This run uses the ASAP7 PDK with modified .lib files. The gates' delay, capacitance and power values were changed, so the results differ from those of the original ASAP7. The other PDK files (.lef, .gds, wire RC) are unchanged.

<file path="src/rtl/immed_select.sv">
// rtl/immed_select.sv - registered ALU immediate and branch offset generation
// Optional Illegal_op output is enabled by defining IMMED_SEL_ILLEGAL_OP_EN.
module immed_select #(
  parameter int DATA_W = 32,
  parameter int IMM_W  = 16
) (
  input  logic              Clk,
  input  logic              Reset,
  input  logic              En,
  input  logic [5:0]        Opcode,
  input  logic [DATA_W-1:0] Immed_in,
`ifdef IMMED_SEL_ILLEGAL_OP_EN
  output logic              Illegal_op,
`endif
  output logic [DATA_W-1:0] Immed_out,
  output logic [DATA_W-1:0] Immed_outPC
);

  localparam logic [5:0] OP_LI   = 6'b111000;
  localparam logic [5:0] OP_LUI  = 6'b111001;
  localparam logic [5:0] OP_ADDI = 6'b110000;
  localparam logic [5:0] OP_ANDI = 6'b110010;
  localparam logic [5:0] OP_ORI  = 6'b110011;
  localparam logic [5:0] OP_LB   = 6'b000011;
  localparam logic [5:0] OP_SB   = 6'b000111;
  localparam logic [5:0] OP_LW   = 6'b001111;
  localparam logic [5:0] OP_SW   = 6'b011111;
  localparam logic [5:0] OP_B    = 6'b111111;
  localparam logic [5:0] OP_BEQ  = 6'b000000;
  localparam logic [5:0] OP_BNE  = 6'b000001;

  localparam logic [1:0] SEL_ZERO = 2'd0;
  localparam logic [1:0] SEL_SE   = 2'd1;
  localparam logic [1:0] SEL_ZF   = 2'd2;
  localparam logic [1:0] SEL_UP   = 2'd3;

  localparam int EXT_W = DATA_W - IMM_W;

  logic [IMM_W-1:0]  imm;
  logic [DATA_W-1:0] imm_se;
  logic [DATA_W-1:0] imm_zf;
  logic [DATA_W-1:0] imm_up;
  logic [DATA_W-1:0] imm_br;
  logic [1:0]        alu_sel;
  logic              br_sel;
  logic              illegal;
  logic [DATA_W-1:0] alu_next;
  logic [DATA_W-1:0] pc_next;
  logic              unused_upper;

  // Only the low immediate field matters; the rest of the word is opcode/regs.
  assign imm          = Immed_in[IMM_W-1:0];
  assign unused_upper = ^Immed_in[DATA_W-1:IMM_W];

  assign imm_se = {{EXT_W{imm[IMM_W-1]}}, imm};
  assign imm_zf = {{EXT_W{1'b0}}, imm};
  assign imm_up = {imm, {EXT_W{1'b0}}};
  assign imm_br = {imm_se[DATA_W-3:0], 2'b00};

  // Unknown or X opcodes fall to the default arm, so outputs never go X.
  always_comb begin
    alu_sel = SEL_ZERO;
    br_sel  = 1'b0;
    illegal = 1'b0;
    case (Opcode)
      OP_LI, OP_ADDI, OP_LB, OP_SB, OP_LW, OP_SW: alu_sel = SEL_SE;
      OP_LUI:                                     alu_sel = SEL_UP;
      OP_ANDI, OP_ORI:                            alu_sel = SEL_ZF;
      OP_B, OP_BEQ, OP_BNE: begin
        alu_sel = SEL_SE;
        br_sel  = 1'b1;
      end
      default: illegal = 1'b1;
    endcase
  end

  always_comb begin
    alu_next = '0;
    case (alu_sel)
      SEL_SE:  alu_next = imm_se;
      SEL_ZF:  alu_next = imm_zf;
      SEL_UP:  alu_next = imm_up;
      default: alu_next = '0;
    endcase
    pc_next = br_sel ? imm_br : '0;
  end

  // Reset wins over En; a load coinciding with reset is simply lost.
  always_ff @(posedge Clk) begin
    if (Reset) begin
      Immed_out   <= '0;
      Immed_outPC <= '0;
    end else if (En) begin
      Immed_out   <= alu_next;
      Immed_outPC <= pc_next;
    end
  end

`ifdef IMMED_SEL_ILLEGAL_OP_EN
  always_ff @(posedge Clk) begin
    if (Reset) begin
      Illegal_op <= 1'b0;
    end else if (En) begin
      Illegal_op <= illegal;
    end
  end
`else
  logic unused_illegal;
  assign unused_illegal = illegal;
`endif

endmodule

</file>
<file path="config.mk">
export PLATFORM = asap7
export DESIGN_NAME = immed_select
export DESIGN_NICKNAME = d
export VERILOG_FILES = /design/src/rtl/immed_select.sv
export SDC_FILE = /design/constraint.sdc
export NUM_CORES = 1
export LEC_CHECK = 0
export BC_NLDM_LIB_FILES = /design/modified/asap7sc7p5t_AO_RVT_FF_nldm_211120.lib /design/modified/asap7sc7p5t_INVBUF_RVT_FF_nldm_220122.lib /design/modified/asap7sc7p5t_OA_RVT_FF_nldm_211120.lib /design/modified/asap7sc7p5t_SIMPLE_RVT_FF_nldm_211120.lib /design/modified/asap7sc7p5t_SEQ_RVT_FF_nldm_220123.lib
export BUFFER_PORTS_ARGS = -buffer_cell BUFx2_ASAP7_75t_R
export CAP_MARGIN = 15
export CORE_AREA = 1.5 1.5 10.1 10.3
export CORNER = BC
export CTS_CLUSTER_DIAMETER = 15
export DETAILED_ROUTE_END_ITERATION = 6
export DIE_AREA = 0 0 11.6 11.8
export PLACE_DENSITY = 0.83
export SYNTH_ARGS = -nofsm -noshare
export SYNTH_HDL_FRONTEND = slang
export SYNTH_SLANG_ARGS = --single-unit
export TNS_END_PERCENT = 30
</file>
<file path="constraint.sdc">
# times in ps, capacitances in fF
create_clock -name Clk -period 290 [get_ports Clk]
set_clock_uncertainty 20 [all_clocks]
set_input_delay 29 -clock Clk [delete_from_list [all_inputs] [get_ports Clk]]
set_output_delay 29 -clock Clk [all_outputs]
set_load 5 [all_outputs]
</file>
<file path="asap7_excerpts/config.mk">
# From asap7/config.mk (excerpt)
# A value set with ?= is a default, which the design's own settings replace.
export DONT_USE_CELLS          = *x1p*_ASAP7* *xp*_ASAP7*
export DONT_USE_CELLS          += SDF* ICG*
export IO_PLACER_H             ?= M4
export IO_PLACER_V             ?= M5
export MIN_ROUTING_LAYER       ?= M2
export MIN_CLK_ROUTING_LAYER   ?= M4
export MAX_ROUTING_LAYER       ?= M7
</file>
<file path="asap7_excerpts/tech.lef">
# From asap7/lef/asap7_tech_1x_201209.lef (excerpt)
LAYER M1
  TYPE ROUTING ;
  DIRECTION VERTICAL ;
  PITCH 0.036 ;
  WIDTH 0.018 ;
END M1
LAYER M2
  TYPE ROUTING ;
  DIRECTION HORIZONTAL ;
  WIDTH 0.018 ;
  PITCH 0.045 0.036 ;
END M2
LAYER M3
  TYPE ROUTING ;
  DIRECTION VERTICAL ;
  PITCH 0.036 ;
  WIDTH 0.018 ;
END M3
LAYER M4
  TYPE ROUTING ;
  DIRECTION HORIZONTAL ;
  PITCH 0.048 ;
  WIDTH 0.024 ;
END M4
LAYER M5
  TYPE ROUTING ;
  DIRECTION VERTICAL ;
  PITCH 0.048 ;
  WIDTH 0.024 ;
END M5
LAYER M6
  TYPE ROUTING ;
  DIRECTION HORIZONTAL ;
  PITCH 0.064 ;
  WIDTH 0.032 ;
END M6
LAYER M7
  TYPE ROUTING ;
  DIRECTION VERTICAL ;
  PITCH 0.064 ;
  WIDTH 0.032 ;
  TYPE ROUTING ;
  DIRECTION VERTICAL ;
END M7
# From asap7/lef/asap7sc7p5t_28_R_1x_220121a.lef (excerpt)
SITE asap7sc7p5t
  CLASS CORE ;
  SIZE 0.054 BY 0.270 ;
END asap7sc7p5t
</file>
<file path="asap7_excerpts/setRC.tcl">
# From asap7/setRC.tcl (excerpt)
# Resistance in kohm and capacitance in fF, per um of wire. Final timing uses extracted values instead.
set_layer_rc -layer M2 -resistance 4.62311E-02 -capacitance 1.84542E-01
set_layer_rc -layer M3 -resistance 3.63251E-02 -capacitance 1.53955E-01
set_layer_rc -layer M4 -resistance 2.03083E-02 -capacitance 1.89434E-01
set_layer_rc -layer M5 -resistance 1.93005E-02 -capacitance 1.71593E-01
set_layer_rc -layer M6 -resistance 1.18619E-02 -capacitance 1.76146E-01
set_layer_rc -layer M7 -resistance 1.25311E-02 -capacitance 1.47030E-01
set_wire_rc -signal -resistance 3.23151E-02 -capacitance 1.73323E-01
set_wire_rc -clock -resistance 5.13971E-02 -capacitance 1.44549E-01
</file>
<file path="asap7_excerpts/modified/cells.lib">
/* Modified .lib (not the original ASAP7 values) */
/* An excerpt, not the whole library; the values are the modified ones that the flow read. It holds,
   for a selection of cell families, the type with the most instances after synthesis (run 1). It
   also covers part of the worst setup path after synthesis (run 1). Delay tables are given for some
   arcs of that path, cut to the rows and columns near its slews and loads. Where several tables fit
   an arc's edges, the slowest sets its delay; tables that set no delay on this path are left out.
   The other tables are samples, cut to their first index points. Units and nominal conditions, the
   same in each file, are given once. Other cells, attributes and tables are omitted. */
/* /design/modified/asap7sc7p5t_AO_RVT_FF_nldm_211120.lib (modified) */
library (asap7sc7p5t_AO_RVT_FF_nldm_211120) {
  delay_model : table_lookup;
  capacitive_load_unit (1,ff);
  leakage_power_unit : "1pW";
  time_unit : "1ps";
  voltage_unit : "1V";
  input_threshold_pct_fall : 50;
  input_threshold_pct_rise : 50;
  nom_voltage : 0.77;
  output_threshold_pct_fall : 50;
  output_threshold_pct_rise : 50;
  slew_lower_threshold_pct_fall : 10;
  slew_lower_threshold_pct_rise : 10;
  slew_upper_threshold_pct_fall : 90;
  slew_upper_threshold_pct_rise : 90;
  lu_table_template (delay_template_7x7_x1) {
    variable_1 : input_net_transition;
    variable_2 : total_output_net_capacitance;
  }
  cell (AO21x1_ASAP7_75t_R) {
    area : 0.08748;
    leakage_power () {
      value : 91.8569;
    }
    pin (Y) {
      direction : output;
      function : "(A1 * A2) + (B)";
      timing () {
        related_pin : "A1";
        timing_sense : positive_unate;
        timing_type : combinational;
        cell_fall (delay_template_7x7_x1) {
          index_1 ("10, 20");
          index_2 ("0.72, 1.44, 2.88");
          values ( \
            "19.2145, 21.8774, 26.4986", \
            "22.7236, 25.4083, 30.0382" \
          );
        }
      }
      timing () {
        related_pin : "B";
        timing_sense : positive_unate;
        timing_type : combinational;
        when : "(!A1 * A2)";
        cell_rise (delay_template_7x7_x1) {
          index_1 ("20, 40, 80");
          index_2 ("0.72, 1.44, 2.88");
          values ( \
            "17.023, 19.6463, 24.4889", \
            "20.4898, 23.1245, 27.9564", \
            "24.7997, 27.5428, 32.4372" \
          );
        }
      }
    }
    pin (A1) {
      direction : input;
      capacitance : 0.682009;
      rise_capacitance : 0.682009;
      fall_capacitance : 0.672757;
    }
    pin (A2) {
      direction : input;
      capacitance : 0.69759;
      rise_capacitance : 0.69759;
      fall_capacitance : 0.697401;
    }
    pin (B) {
      direction : input;
      capacitance : 0.697909;
      rise_capacitance : 0.6895;
      fall_capacitance : 0.697909;
    }
  }
  cell (AO22x2_ASAP7_75t_R) {
    area : 0.1458;
    pin (Y) {
      direction : output;
      function : "(A1 * A2) + (B1 * B2)";
      timing () {
        related_pin : "A2";
        timing_sense : positive_unate;
        timing_type : combinational;
        when : "(A1 * !B1 * !B2)";
        cell_rise (delay_template_7x7_x1) {
          index_1 ("10, 20");
          index_2 ("1.44, 2.88");
          values ( \
            "22.3262, 25.4493", \
            "25.8534, 28.9146" \
          );
        }
      }
    }
    pin (A1) {
      direction : input;
      capacitance : 0.629974;
      rise_capacitance : 0.629974;
      fall_capacitance : 0.629582;
    }
    pin (A2) {
      direction : input;
      capacitance : 0.684687;
      rise_capacitance : 0.676507;
      fall_capacitance : 0.684687;
    }
    pin (B1) {
      direction : input;
      capacitance : 0.670319;
      rise_capacitance : 0.670319;
      fall_capacitance : 0.662021;
    }
    pin (B2) {
      direction : input;
      capacitance : 0.713643;
      rise_capacitance : 0.713643;
      fall_capacitance : 0.713603;
    }
  }
  cell (AOI221x1_ASAP7_75t_R) {
    area : 0.20412;
    pin (Y) {
      direction : output;
      function : "(!A1 * !B1 * !C) + (!A1 * !B2 * !C) + (!A2 * !B1 * !C) + (!A2 * !B2 * !C)";
      timing () {
        related_pin : "A1";
        timing_sense : negative_unate;
        timing_type : combinational;
        when : "(A2 * B1 * !B2 * !C)";
        cell_rise (delay_template_7x7_x1) {
          index_1 ("20, 40");
          index_2 ("2.88, 5.76");
          values ( \
            "26.2315, 39.5883", \
            "29.9074, 43.7825" \
          );
        }
      }
    }
    pin (A1) {
      direction : input;
      capacitance : 1.07323;
      rise_capacitance : 1.05446;
      fall_capacitance : 1.07323;
    }
    pin (A2) {
      direction : input;
      capacitance : 1.02268;
      rise_capacitance : 1.0117;
      fall_capacitance : 1.02268;
    }
    pin (B1) {
      direction : input;
      capacitance : 1.07586;
      rise_capacitance : 1.05872;
      fall_capacitance : 1.07586;
    }
    pin (B2) {
      direction : input;
      capacitance : 1.03092;
      rise_capacitance : 1.02074;
      fall_capacitance : 1.03092;
    }
    pin (C) {
      direction : input;
      capacitance : 1.04868;
      rise_capacitance : 1.04868;
      fall_capacitance : 1.04738;
    }
  }
}
/* /design/modified/asap7sc7p5t_INVBUF_RVT_FF_nldm_220122.lib (modified) */
library (asap7sc7p5t_INVBUF_RVT_FF_nldm_211120) {
  lu_table_template (delay_template_7x7_x1) {
    variable_1 : input_net_transition;
    variable_2 : total_output_net_capacitance;
  }
  power_lut_template (power_template_7x7_x1) {
    variable_1 : input_transition_time;
    variable_2 : total_output_net_capacitance;
  }
  cell (BUFx2_ASAP7_75t_R) {
    area : 0.0729;
    leakage_power () {
      value : 80.8901;
    }
    pin (Y) {
      direction : output;
      function : "A";
    }
    pin (A) {
      direction : input;
      capacitance : 0.502027;
      rise_capacitance : 0.502027;
      fall_capacitance : 0.501734;
    }
  }
  cell (BUFx6f_ASAP7_75t_R) {
    area : 0.1458;
    pin (Y) {
      direction : output;
      function : "A";
      timing () {
        related_pin : "A";
        timing_sense : positive_unate;
        timing_type : combinational;
        cell_fall (delay_template_7x7_x1) {
          index_1 ("5, 10");
          index_2 ("2.88, 5.76");
          values ( \
            "10.146, 11.5649", \
            "11.6276, 13.0362" \
          );
        }
      }
    }
    pin (A) {
      direction : input;
      capacitance : 1.15985;
      rise_capacitance : 1.15985;
      fall_capacitance : 1.15677;
    }
  }
  cell (INVx1_ASAP7_75t_R) {
    area : 0.04374;
    leakage_power () {
      value : 39.1394;
    }
    pin (Y) {
      direction : output;
      function : "!A";
      timing () {
        related_pin : "A";
        timing_sense : negative_unate;
        timing_type : combinational;
        cell_rise (delay_template_7x7_x1) {
          index_1 ("5, 10, 20");
          index_2 ("0.72, 1.44, 2.88");
          values ( \
            "6.641, 9.16615, 14.1108", \
            "8.53086, 11.3164, 16.2388", \
            "11.2054, 14.9054, 20.7358" \
          );
        }
      }
      internal_power () {
        related_pin : "A";
        rise_power (power_template_7x7_x1) {
          index_1 ("5, 10, 20");
          index_2 ("0.72, 1.44");
          values ( \
            "0.196704, 0.202587", \
            "0.189392, 0.192932", \
            "0.191946, 0.193329" \
          );
        }
      }
    }
    pin (A) {
      direction : input;
      capacitance : 0.512787;
      rise_capacitance : 0.512759;
      fall_capacitance : 0.512787;
    }
  }
}
/* /design/modified/asap7sc7p5t_OA_RVT_FF_nldm_211120.lib (modified) */
library (asap7sc7p5t_OA_RVT_FF_nldm_211120) {
  lu_table_template (delay_template_7x7_x1) {
    variable_1 : input_net_transition;
    variable_2 : total_output_net_capacitance;
  }
  power_lut_template (power_template_7x7_x1) {
    variable_1 : input_transition_time;
    variable_2 : total_output_net_capacitance;
  }
  cell (OAI22x1_ASAP7_75t_R) {
    area : 0.1458;
    leakage_power () {
      value : 163.306;
    }
    pin (Y) {
      direction : output;
      function : "(!A1 * !A2) + (!B1 * !B2)";
      timing () {
        related_pin : "A1";
        timing_sense : negative_unate;
        timing_type : combinational;
        cell_rise (delay_template_7x7_x1) {
          index_1 ("5, 10, 20");
          index_2 ("0.72, 1.44");
          values ( \
            "9.86154, 12.4966", \
            "11.3179, 13.9452", \
            "13.4495, 16.5552" \
          );
        }
      }
      internal_power () {
        related_pin : "B2";
        when : "(!A1 * A2 * !B1)";
        rise_power (power_template_7x7_x1) {
          index_1 ("5, 10, 20");
          index_2 ("0.72, 1.44");
          values ( \
            "0.675483, 0.677276", \
            "0.663908, 0.664462", \
            "0.661819, 0.663162" \
          );
        }
      }
    }
    pin (A1) {
      direction : input;
      capacitance : 1.13776;
      rise_capacitance : 1.12223;
      fall_capacitance : 1.13776;
    }
    pin (A2) {
      direction : input;
      capacitance : 1.26843;
      rise_capacitance : 1.26843;
      fall_capacitance : 1.26752;
    }
    pin (B1) {
      direction : input;
      capacitance : 1.04917;
      rise_capacitance : 1.04786;
      fall_capacitance : 1.04917;
    }
    pin (B2) {
      direction : input;
      capacitance : 1.1868;
      rise_capacitance : 1.1868;
      fall_capacitance : 1.17117;
    }
  }
}
/* /design/modified/asap7sc7p5t_SIMPLE_RVT_FF_nldm_211120.lib (modified) */
library (asap7sc7p5t_SIMPLE_RVT_FF_nldm_250407) {
  lu_table_template (delay_template_7x7) {
    variable_1 : input_net_transition;
    variable_2 : total_output_net_capacitance;
  }
  cell (AND2x2_ASAP7_75t_R) {
    area : 0.08748;
    cell_leakage_power : 100.528;
    leakage_power () {
      value : 100.528;
    }
    pin (Y) {
      direction : output;
      function : "(A * B)";
      timing () {
        related_pin : "A";
        timing_sense : positive_unate;
        timing_type : combinational;
        cell_rise (delay_template_7x7) {
          index_1 ("5, 10, 20");
          index_2 ("1.44, 2.88");
          values ( \
            "15.3928, 18.0285", \
            "16.4202, 19.0534", \
            "18.2538, 20.901" \
          );
        }
      }
    }
    pin (A) {
      direction : input;
      capacitance : 0.62208;
      rise_capacitance : 0.62208;
      fall_capacitance : 0.60966;
    }
    pin (B) {
      direction : input;
      capacitance : 0.634712;
      rise_capacitance : 0.633753;
      fall_capacitance : 0.634712;
    }
  }
  cell (NAND2x1_ASAP7_75t_R) {
    area : 0.08748;
    cell_leakage_power : 46.7346;
    leakage_power () {
      value : 46.7346;
    }
    pin (Y) {
      direction : output;
      function : "(!A) + (!B)";
      timing () {
        related_pin : "A";
        timing_sense : negative_unate;
        timing_type : combinational;
        cell_rise (delay_template_7x7) {
          index_1 ("5, 10, 20");
          index_2 ("0.72, 1.44, 2.88");
          values ( \
            "9.22838, 11.6111, 16.2427", \
            "11.1788, 13.5758, 18.2389", \
            "14.6302, 17.4822, 22.3292" \
          );
        }
      }
    }
    pin (A) {
      direction : input;
      capacitance : 1.07898;
      rise_capacitance : 1.07898;
      fall_capacitance : 1.04531;
    }
    pin (B) {
      direction : input;
      capacitance : 1.08055;
      rise_capacitance : 1.07894;
      fall_capacitance : 1.08055;
    }
  }
  cell (NOR2x1_ASAP7_75t_R) {
    area : 0.08748;
    cell_leakage_power : 45.8729;
    leakage_power () {
      value : 45.8729;
    }
    pin (Y) {
      direction : output;
      function : "(!A * !B)";
      timing () {
        related_pin : "A";
        timing_sense : negative_unate;
        timing_type : combinational;
        cell_rise (delay_template_7x7) {
          index_1 ("5, 10");
          index_2 ("0.72, 1.44, 2.88");
          values ( \
            "10.0907, 12.9001, 18.395", \
            "11.9032, 14.8023, 20.3247" \
          );
        }
      }
    }
    pin (A) {
      direction : input;
      capacitance : 1.01318;
      rise_capacitance : 0.979058;
      fall_capacitance : 1.01318;
    }
    pin (B) {
      direction : input;
      capacitance : 1.0269;
      rise_capacitance : 1.0269;
      fall_capacitance : 1.02507;
    }
  }
  cell (OR2x2_ASAP7_75t_R) {
    area : 0.08748;
    cell_leakage_power : 86.5072;
    leakage_power () {
      value : 86.5072;
    }
    pin (Y) {
      direction : output;
      function : "(A) + (B)";
      timing () {
        related_pin : "A";
        timing_sense : positive_unate;
        timing_type : combinational;
        cell_fall (delay_template_7x7) {
          index_1 ("5, 10");
          index_2 ("1.44, 2.88");
          values ( \
            "25.2627, 28.9975", \
            "27.0653, 30.797" \
          );
        }
      }
    }
    pin (A) {
      direction : input;
      capacitance : 0.476519;
      rise_capacitance : 0.466054;
      fall_capacitance : 0.476519;
    }
    pin (B) {
      direction : input;
      capacitance : 0.474795;
      rise_capacitance : 0.474795;
      fall_capacitance : 0.474321;
    }
  }
  cell (OR3x1_ASAP7_75t_R) {
    area : 0.08748;
    pin (Y) {
      direction : output;
      function : "(A) + (B) + (C)";
      timing () {
        related_pin : "C";
        timing_sense : positive_unate;
        timing_type : combinational;
        cell_fall (delay_template_7x7) {
          index_1 ("10, 20, 40");
          index_2 ("0.72, 1.44, 2.88");
          values ( \
            "31.3614, 35.2619, 41.7343", \
            "33.9495, 37.832, 44.3075", \
            "37.8272, 41.8378, 48.5003" \
          );
        }
      }
    }
    pin (A) {
      direction : input;
      capacitance : 0.542567;
      rise_capacitance : 0.542567;
      fall_capacitance : 0.541548;
    }
    pin (B) {
      direction : input;
      capacitance : 0.508945;
      rise_capacitance : 0.499212;
      fall_capacitance : 0.508945;
    }
    pin (C) {
      direction : input;
      capacitance : 0.536402;
      rise_capacitance : 0.525525;
      fall_capacitance : 0.536402;
    }
  }
  cell (TIELOx1_ASAP7_75t_R) {
    area : 0.04374;
    cell_leakage_power : 1.52608;
    leakage_power () {
      value : 1.52608;
    }
    pin (L) {
      direction : output;
      function : "0";
    }
  }
}
/* /design/modified/asap7sc7p5t_SEQ_RVT_FF_nldm_220123.lib (modified) */
library (asap7sc7p5t_SEQ_RVT_FF_nldm_220123) {
  lu_table_template (delay_template_7x7) {
    variable_1 : input_net_transition;
    variable_2 : total_output_net_capacitance;
  }
  power_lut_template (passive_power_template_7x1) {
    variable_1 : input_transition_time;
  }
  cell (DFFHQNx1_ASAP7_75t_R) {
    area : 0.2916;
    leakage_power () {
      value : 186.866;
    }
    pin (QN) {
      direction : output;
      function : "IQN";
      timing () {
        related_pin : "CLK";
        timing_sense : non_unate;
        timing_type : rising_edge;
        cell_rise (delay_template_7x7) {
          index_1 ("5, 10");
          index_2 ("0.72, 1.44, 2.88");
          values ( \
            "53.3327, 58.5962, 67.202", \
            "55.8179, 61.0185, 69.6341" \
          );
        }
      }
    }
    pin (CLK) {
      direction : input;
      capacitance : 0.558551;
      rise_capacitance : 0.55367;
      fall_capacitance : 0.558551;
      internal_power () {
        when : "(!D * !QN)";
        fall_power (passive_power_template_7x1) {
          index_1 ("5, 10");
          values ( \
            "0.678842, 0.673363" \
          );
        }
      }
    }
    pin (D) {
      direction : input;
      capacitance : 0.664844;
      rise_capacitance : 0.664844;
      fall_capacitance : 0.662604;
    }
    ff (IQN,IQNN) {
      clocked_on : "CLK";
      next_state : "!D";
    }
  }
}
</file>
# results with the modified .lib
# Word level (Yosys, flattened, before mapping)
# Cells that the tools add are included.
# word_totals
memories,0
ramBits,0
output_inout_bits,64
in_bits,41
reg_bits,64
word_cells,24
latchBits,0
rom_bits,0
# classes
mux,4
n_reduce_logical,4
n_bitwise,0
n_mul,0
n_shift,0
add_sub_neg,0
n_eq_ne,14
div_mod_pow,0
n_lt_le_gt_ge,0
# ops
op,n
$pmux W32 S3,1
$eq A6 B6 Y1 const B,6
$mux W32,1
$reduce_or A9 Y1,1
$eq A6 B1 Y1 const B,1
$eq A6 B2 Y1 const B,1
$eq A6 B3 Y1 const B,1
$eq A6 B4 Y1 const B,1
$eq A6 B5 Y1 const B,1
$logic_not A6 Y1,1
$pmux W2 S3,1
$eq A2 B2 Y1 const B,2
$reduce_or A3 Y1,1
$eq A2 B1 Y1 const B,1
$reduce_or A2 Y1,1
$mux W1,1

# Logic depth before layout (Yosys ltp)
# Gate-level depths: netlist (run 1).
# depth
ltp_word,5
mapped_depth,9
depth_no_buf,6

# Worst setup path before layout (run 1)
# No wires, ideal clock.
# synth_timing
path_kind,input-to-reg
startpoint,input port Opcode[3]
endpoint,register Immed_out[26]
n_path_buf,1
arrival_ps,206.0
t_required_ps,245.9
slack_ps,39.9
setup_ps,24.1
path_stages,7
cell_sequence,BUFx6f -> OR2x2 -> OR3x1 -> AO21x1 -> AOI221x1 -> AO21x1 -> AO22x2
# synth_via
elab_chain_cells,5
elab_cells_between_ends,19
cone_classes,14 x eq/ne; 2 x mux; 3 x reduce/logical
# synth_lines
item,line,source
"start, declared",10,"input logic [5:0] Opcode,"
$eq A6 B6 Y1 (tied with other cells),65,case (Opcode)
$reduce_or A9 Y1 (no line) / $reduce_or A2 Y1 (equally long branches),n/a,
$pmux W2 S3 (*),65,
$eq A2 B2 Y1 / $eq A2 B1 Y1 (equally long branches),79,case (alu_sel)
$pmux W32 S3 (*),79,
"end signal, assigned",94,Immed_out <= alu_next;
"end, declared",15,"output logic [DATA_W-1:0] Immed_out,"
# Every way passes the cells marked *; elsewhere a longest branch is shown, timed or not.
# A chain may end at the register's enable or synchronous reset.

# Worst setup path in the final report (run 1)
# layout_timing
startpoint,input port Opcode[2]
endpoint,register Immed_out[21]
# Same word-level chain as after synthesis.

# Use of the excerpt's cells after synthesis (run 1)
# synth_cells_by_type
lib_cell,n,total_area_um2
INVx1,55,2.406
DFFHQNx1,48,13.997
BUFx2,32,2.333
OAI22x1,27,3.937
NAND2x1,21,1.837
OR2x2,19,1.662
OR3x1,18,1.575
AND2x2,16,1.400
AO21x1,10,0.875
AO22x2,4,0.583
BUFx6f,3,0.437
NOR2x1,2,0.175
AOI221x1,1,0.204
TIELOx1,1,0.044
types not in the excerpt (10),42,4.622
all cells,299,36.086

# Worst setup path after synthesis (run 1), arc by arc
# No wires, ideal clock.
# synth_launch
path_kind,input-to-reg
input_arrival_ps,29.0
# synth_path_arcs
lib_cell,pins,edge_in_out,in_slew_ps,output_load_fF,cell_delay_ps,t_out_ps
BUFx6f,A to Y,fall to fall,0.0,4.92,9.7,38.7
OR2x2,A to Y,fall to fall,6.6,1.70,26.5,65.2
OR3x1,C to Y,fall to fall,13.1,1.29,35.2,100.4
AO21x1,A1 to Y,fall to fall,17.3,2.79,28.8,129.2
AOI221x1,A1 to Y,fall to rise,20.7,4.50,33.9,163.1
AO21x1,B to Y,rise to rise,57.1,0.68,22.2,185.3
AO22x2,A2 to Y,rise to rise,10.3,0.66,20.8,206.0
# synth_capture
arrival_ps,206.0
t_required_ps,245.9
slack_ps,39.9

# results with the modified .lib
==> reports/metrics.yaml, run 1 <==
sta:
  finalSetupViolCount: 0
  min_period_over_period: 0.796
  rsz0062_at_grt: "false"
  maxSlewHeadroom: 0.655
  finalSetupTns_ps: 0
  finalHoldViolCount: 0
  max_freq_ghz: 4.33
  hold_ws_ps: 2.26
  period_minus_slack_ps: 231
  slew_viol_final: 0
  worst-slew-pin-transition_ps: 110
synth:
  synth_cells: 299
  synthArstFlopShare: 0
  synthTopCellsByArea: "DFFHQNx1 39%, OAI22x1 11%, INVx1 6.7%"
  synth_top_cell_by_area: "DFFHQNx1"
  synth_xor_area_frac: 0
  synth_seq_cells: 48
  synth_comb_area_leader: "compound AO/OA/AOI/OAI gates"
  yosysMostFrequentCell: "INVx1"
  avgSynthCellArea_sq_um: 0.121
  yosysWarnings: 1
  yosysSeqAreaShare: 0.388
  synth_top_area_frac: 0.388
  netlist_top_cells_count: "55 x INVx1, 48 x DFFHQNx1, 32 x BUFx2"
  synth_compound_area_frac: 0.261
  synth-adder-area-share: 0
  ys.flop_type: "DFFHQNx1"
  synth.distinct_cells: 24
  synth-simple-area-share: 0.199
  synth.cell_area_sq_um: 36.1
finish:
  area_growth_pct: 21.8
  nets: 419
  antenna_cells: 0
  final_area_sq_um: 43.9
  nFillCells: 446
  drive_above_1_share: 0.449
worst_setup_path:
  critPathMaxStageDelay_ps: 40
  crit_fanout: 5
  crit_required_ps: 296
  arrival_ps: 236
  critPathSlowestCell: "AND5x1"
  endpoint_kind: "flop"
  crit_type: "input port to flop"
  crit_top_cell: "BUFx2"
  start_kind: "input port"
  critical_path.cell_chain: "BUFx2 > OR2x2 > OR3x1 > AO21x1 > NAND2x1 > AND5x1 > AO22x2 > BUFx2"
floorplan:
  dieArea_sq_um: 137
  coreArea_sq_um: 74.2
  start_util: 0.486
  die_w_um: 11.6
  pin_count: 105
  die_h_um: 11.8
  rows: 32
global_route:
  grt_overflow: 0
  grt_pass1_wl_um: 1190
  grt_max_degree: 35
  grt_pass1_vias: 2573
  grt_use_total: 0.0672
power_and_ir_drop:
  worst_ir_drop_vdd_v: 0.00267
  seqPwrFrac: 0.506
  swShare: 0.295
  power_density_nw_per_um2: 10800
  p_leak_nw: 30.0
  internal-power_mw: 0.333
  p_switching_mw: 0.140
  clkPwrFrac: 0.321
  p_comb_frac: 0.173
clocking:
  clkSlewWorstSetupHoldPaths_ps: 29
  clock_sinks: 48
  cts_made_buffers: 5
  cts_root_buf: "BUFx2"
  postCtsHoldBufs: 15
  cts.path.max_buffers: 2
  cts-resized-gates: 0
  post-cts-setup-buffer-count: 0
  cts_tree: "done"
  clk_latency_ps: 36
  cts_max_level: 2
routing:
  via_per_inst: 5.95
  drt_wl_total_um: 769
  num_vias: 2634
  wl_per_cell_um: 1.74
  drt_pass1_iterations: 2
  drtIter0Drc: 59
  postRouteAntennaNets: 0
  drc_errors: 0
hold_path:
  hold_class: "input port to flop"
status:
  run_status: "complete, no violations"
place:
  finalWeightedCongestion: 0.508
  io_buffers: 86
  hpwl_um: 606
  dpl_cell_area_sq_um: 41.9
job:
  maxCapViolCount: 0
[registers in the layout, summed over array words and instances, names as in the netlist]
name         cells
Immed_out       32
Immed_outPC     16
[cell usage in the layout (no fill, tap or decap), types with 2 or more instances in the layout]
cell type  Yosys  routed
AND2x2        16      16
OAI21x1       19      19
OA21x2        12      12
OAI22x1       27      27
DFFHQNx1      48      48
BUFx2         32     107
NAND2x1       21      21
AO22x2         4       4
AO21x1        10      10
AND3x1         2       2
OR2x2         19      19
OR3x1         18      18
NOR2x1         2       2
INVx1         55      55
BUFx3          3       6
TIELOx1        1       2
[stage by stage]
stage	setup slack (ps)	cells	power (mW)	utilization
after global routing	49.3	443	0.484	0.592
after floorplan	39.9	300	0.311	-
after CTS	57.6	442	0.474	0.591
after global placement	25.1	419	0.326	0.565
final	59.2	443	0.473	0.592
after detailed placement	21.3	419	0.326	0.565
[layout make-up]
type / instances / area (sq um) / share of cell area
tie cells: 2 / 0.0875 / 0.00199
flip-flops and latches: 48 / 14.0 / 0.319
inverters: 55 / 2.41 / 0.0547
clock inverters: 2 / 0.190 / 0.00431
well taps: 64 / 1.87 / 0.0425
multi-input cells: 157 / 16.6 / 0.378
repair buffers: 109 / 8.11 / 0.184
clock buffers: 6 / 0.685 / 0.0156
[worst max-delay path: cells and delay by family]
family / cells / cell delay [ps]
compound gates: 2 / 58
buf+inv: 2 / 27
simple gates: 4 / 122
[power groups by stage]
stage / combinational [mW] / sequential, mW / clock [mW]
6_report: 0.0816 / 0.239 / 0.152
5_1_grt: 0.0849 / 0.240 / 0.160
4_1_cts: 0.0817 / 0.239 / 0.153
3_5_place_dp: 0.0778 / 0.249 / 0
3_3_place_gp: 0.0771 / 0.249 / 0
2_1_floorplan: 0.0623 / 0.248 / 0
[kinds of logic (layout without fill, tap and decap cells)]
| family | after synthesis | in the layout |
|---|---|---|
| compound gates | 76 | 76 |
| buf+inv | 93 | 172 |
| simple gates | 81 | 81 |
| other cells | 1 | 2 |
| flops | 48 | 48 |
[per-layer routing]
layer,share of wire,routed length (um),GRT usage
M7,0,0,0
M6,0,0,0
M5,0.057,44,0.0243
M4,0.090,69,0.0258
M3,0.51,392,0.148
M2,0.34,262,0.128
[final timing paths]
kind / start / endpoint / slack (ps) / cells past startpoint
worst max-delay path: Opcode[2] / Immed_out[21] / 59 / 8
worst max register to register: Immed_out[26] / Immed_out[26] / 137 / 4
worst min register to register: Immed_outPC[7] / Immed_outPC[7] / 48 / 2
worst min-delay path: Immed_in[4] / Immed_outPC[6] / 2 / 4
Power figures use the tool's default switching activity.
==> run 2, diff against run 1 <==
--- a/config.mk
+++ b/config.mk
@@ -8,12 +8,12 @@
 export BC_NLDM_LIB_FILES = /design/modified/asap7sc7p5t_AO_RVT_FF_nldm_211120.lib /design/modified/asap7sc7p5t_INVBUF_RVT_FF_nldm_220122.lib /design/modified/asap7sc7p5t_OA_RVT_FF_nldm_211120.lib /design/modified/asap7sc7p5t_SIMPLE_RVT_FF_nldm_211120.lib /design/modified/asap7sc7p5t_SEQ_RVT_FF_nldm_220123.lib
 export BUFFER_PORTS_ARGS = -buffer_cell BUFx2_ASAP7_75t_R
 export CAP_MARGIN = 15
-export CORE_AREA = 1.5 1.5 10.1 10.3
+export CORE_AREA = 1.5 1.5 10.5 10.7
 export CORNER = BC
 export CTS_CLUSTER_DIAMETER = 15
 export DETAILED_ROUTE_END_ITERATION = 6
-export DIE_AREA = 0 0 11.6 11.8
-export PLACE_DENSITY = 0.83
+export DIE_AREA = 0 0 12 12.2
+export PLACE_DENSITY = 0.8
 export SYNTH_ARGS = -nofsm -noshare
 export SYNTH_HDL_FRONTEND = slang
 export SYNTH_SLANG_ARGS = --single-unit
==> constraint.sdc (replaced) <==
# times in ps, capacitances in fF
create_clock -name Clk -period 210 [get_ports Clk]
set_clock_uncertainty 20 [all_clocks]
set_input_delay 21 -clock Clk [delete_from_list [all_inputs] [get_ports Clk]]
set_output_delay 21 -clock Clk [all_outputs]
set_load 5 [all_outputs]
# results with the modified .lib
==> run 2 against run 1 <==
Against the previous run: combinational power is 58% higher; sequential power is 38% higher; design area is 6.6% higher; via count is 6.0% higher; critical path depth stayed put; count of clock-buffer cells in the layout is 1 higher; critical endpoint unchanged; total power is 41% higher; die area is 7.0% higher.
==> reports/metrics.yaml, run 2 (synthesis gave the netlist of run 1 again) <==
global_route:
  grt_max_degree: 34  # -2.9%
  grt_overflow: 0  # unchanged
  grt_use_total: 0.0692  # +0.00199
  grt_pass1_wl_um: 1340  # +12%
  grt_pass1_vias: 2763  # +7.4%
finish:
  area_growth_pct: 29.9
  drive_above_1_share: 0.496  # +0.0478
  regMostFlops: "Immed_out"
  final_common_cell: "BUFx2"
  nFillCells: 433  # -2.9%
  antenna_cells: 0  # unchanged
  largest_register_ffs: 32  # unchanged
  final_cell_mix: "119 x BUFx2, 54 x INVx1, 48 x DFFHQNx1"
  final_cells: 477  # +7.7%
  nets: 451  # +7.6%
  reg_top3: "Immed_out x32, Immed_outPC x16"
floorplan:
  die_w_um: 12  # +3.4%
  dieArea_sq_um: 146  # +7.0%
  die_h_um: 12.2  # +3.4%
  start_util: 0.452  # -0.0346
  rows: 33  # +3.1%
  coreArea_sq_um: 79.9  # +7.7%
  pin_count: 105  # unchanged
job:
  maxCapViolCount: 0  # unchanged
clocking:
  cts_root_buf: "BUFx2"
  cts_made_buffers: 5  # unchanged
  cts_tree: "done"
  clkSlewWorstSetupHoldPaths_ps: 29  # about the same
  cts.path.max_buffers: 2  # unchanged
  cts_max_level: 2  # unchanged
  clk_latency_ps: 35  # about the same
  clock_sinks: 48  # unchanged
power_and_ir_drop:
  p_leak_nw: 32.6  # +8.8%
  clkPwrFrac: 0.311  # -0.010
  swShare: 0.287  # -0.00833
  p_comb_frac: 0.193  # +0.020
  internal-power_mw: 0.476  # +43%
  worst_ir_drop_vdd_v: 0.00347  # +30%
  p_switching_mw: 0.192  # +37%
  seqPwrFrac: 0.495  # -0.011
  power_density_nw_per_um2: 14200  # +32%
hold_path:
  hold_class: "input port to flop"
  whs_path_depth: 5  # +1
routing:
  drt_pass1_iterations: 2  # unchanged
  postRouteAntennaNets: 0  # unchanged
  num_vias: 2793  # +6.0%
  wl_per_cell_um: 1.73  # -0.36%
  drc_errors: 0  # unchanged
  via_per_inst: 5.86  # -1.5%
  drtIter0Drc: 42  # -29%
  drt_wl_total_um: 825  # +7.3%
worst_setup_path:
  crit_fanout: 4  # -1
  start_kind: "input port"
  endpoint_kind: "flop"
  r2r.worst_path.cells: 4  # unchanged
  arrival_ps: 205  # -31 ps
  crit_type: "input port to flop"
  crit_required_ps: 216  # -79 ps
sta:
  min_period_over_period: 0.948
  finalHoldViolCount: 0  # unchanged
  max_freq_ghz: 5.02
  hold_ws_ps: 1.78  # -0.480 ps
  fin_ws_ps: 11.0  # -48.2 ps
  finalSetupViolCount: 0  # unchanged
  period_minus_slack_ps: 199
  worst-slew-pin-transition_ps: 55.4  # -55.0 ps
  slew_viol_final: 0  # unchanged
  maxSlewHeadroom: 0.827  # +0.172
  rsz0062_at_grt: "false"
place:
  hpwl_um: 637  # +5.2%
  finalWeightedCongestion: 0.499  # -1.7%
  io_buffers: 86  # unchanged
  pre_cts_ws_ps: -28.2  # -49.5 ps
  place_inst: 440  # +5.0%
status:
  run_status: "complete, no violations"
[run 2: final timing paths]
| path | startpoint | to | slack, ps |
|---|---|---|---|
| setup reg to reg | Immed_out[21] | Immed_out[21] | 56 |
| hold / removal | Immed_in[0] | Immed_out[16] | 2 |
| hold reg to reg | Immed_outPC[12] | Immed_outPC[12] | 48 |
| setup / recovery | Opcode[2] | Immed_out[21] | 11 |
[run 2: metal layers]
| metal | vias up | routed length [um] | GRT usage |
|---|---|---|---|
| M7 | - | 0 | 0 |
| M6 | 0 | 0 | 0 |
| M5 | 0 | 56 | 0.0295 |
| M4 | 59 | 67 | 0.0247 |
| M3 | 145 | 414 | 0.145 |
| M2 | 1431 | 287 | 0.137 |
| M1 | 1158 | - | - |
[run 2: timing repair]
item / CTS / global route
resized for setup: 1 / 0
setup buffers: 0 / 1
endpoints found under the hold margin: 25 / 0
hold buffers: 28 / 0
setup endpoints to repair: 15 / 15
[run 2: metrics by stage]
| stage | cell area, sq um | TNS, ps | util | power [mW] |
|---|---|---|---|---|
| after floorplan | 36.3 | -759 | - | 0.430 |
| after global placement | 43.9 | -409 | 0.549 | 0.461 |
| after detailed placement | 43.9 | -498 | 0.549 | 0.462 |
| after CTS | 46.8 | 0 | 0.586 | 0.669 |
| after global routing | 46.9 | 0 | 0.587 | 0.685 |
| final | 46.9 | 0 | 0.587 | 0.667 |
[run 2: area by class of cell]
| type | count | area, sq um | area share |
|---|---|---|---|
| well taps | 66 | 1.92 | 0.0411 |
| tie cells | 2 | 0.0875 | 0.00187 |
| flip-flops and latches | 48 | 14.0 | 0.299 |
| clock inverters | 1 | 0.0729 | 0.00156 |
| clock buffers | 7 | 0.773 | 0.0165 |
| multi-input cells | 157 | 16.6 | 0.355 |
| inverters | 55 | 2.42 | 0.0516 |
| repair buffers | 141 | 11.0 | 0.234 |
[run 2: worst max-delay path: stages]
cell and delay [ps]:
BUFx2 10, OR2x2 25, OR3x1 34, AO21x2 29, NAND2x1 13, AND5x1 35
AO22x2 26, BUFx2 12
[run 2: power by group through the flow]
stage / Sequential, mW / Combinational, mW / Clock [mW]
floorplan: 0.343 / 0.0870 / 0
CTS: 0.330 / 0.129 / 0.209
global route: 0.331 / 0.135 / 0.220
finish: 0.330 / 0.129 / 0.208
detailed placement: 0.343 / 0.119 / 0
global placement: 0.343 / 0.118 / 0
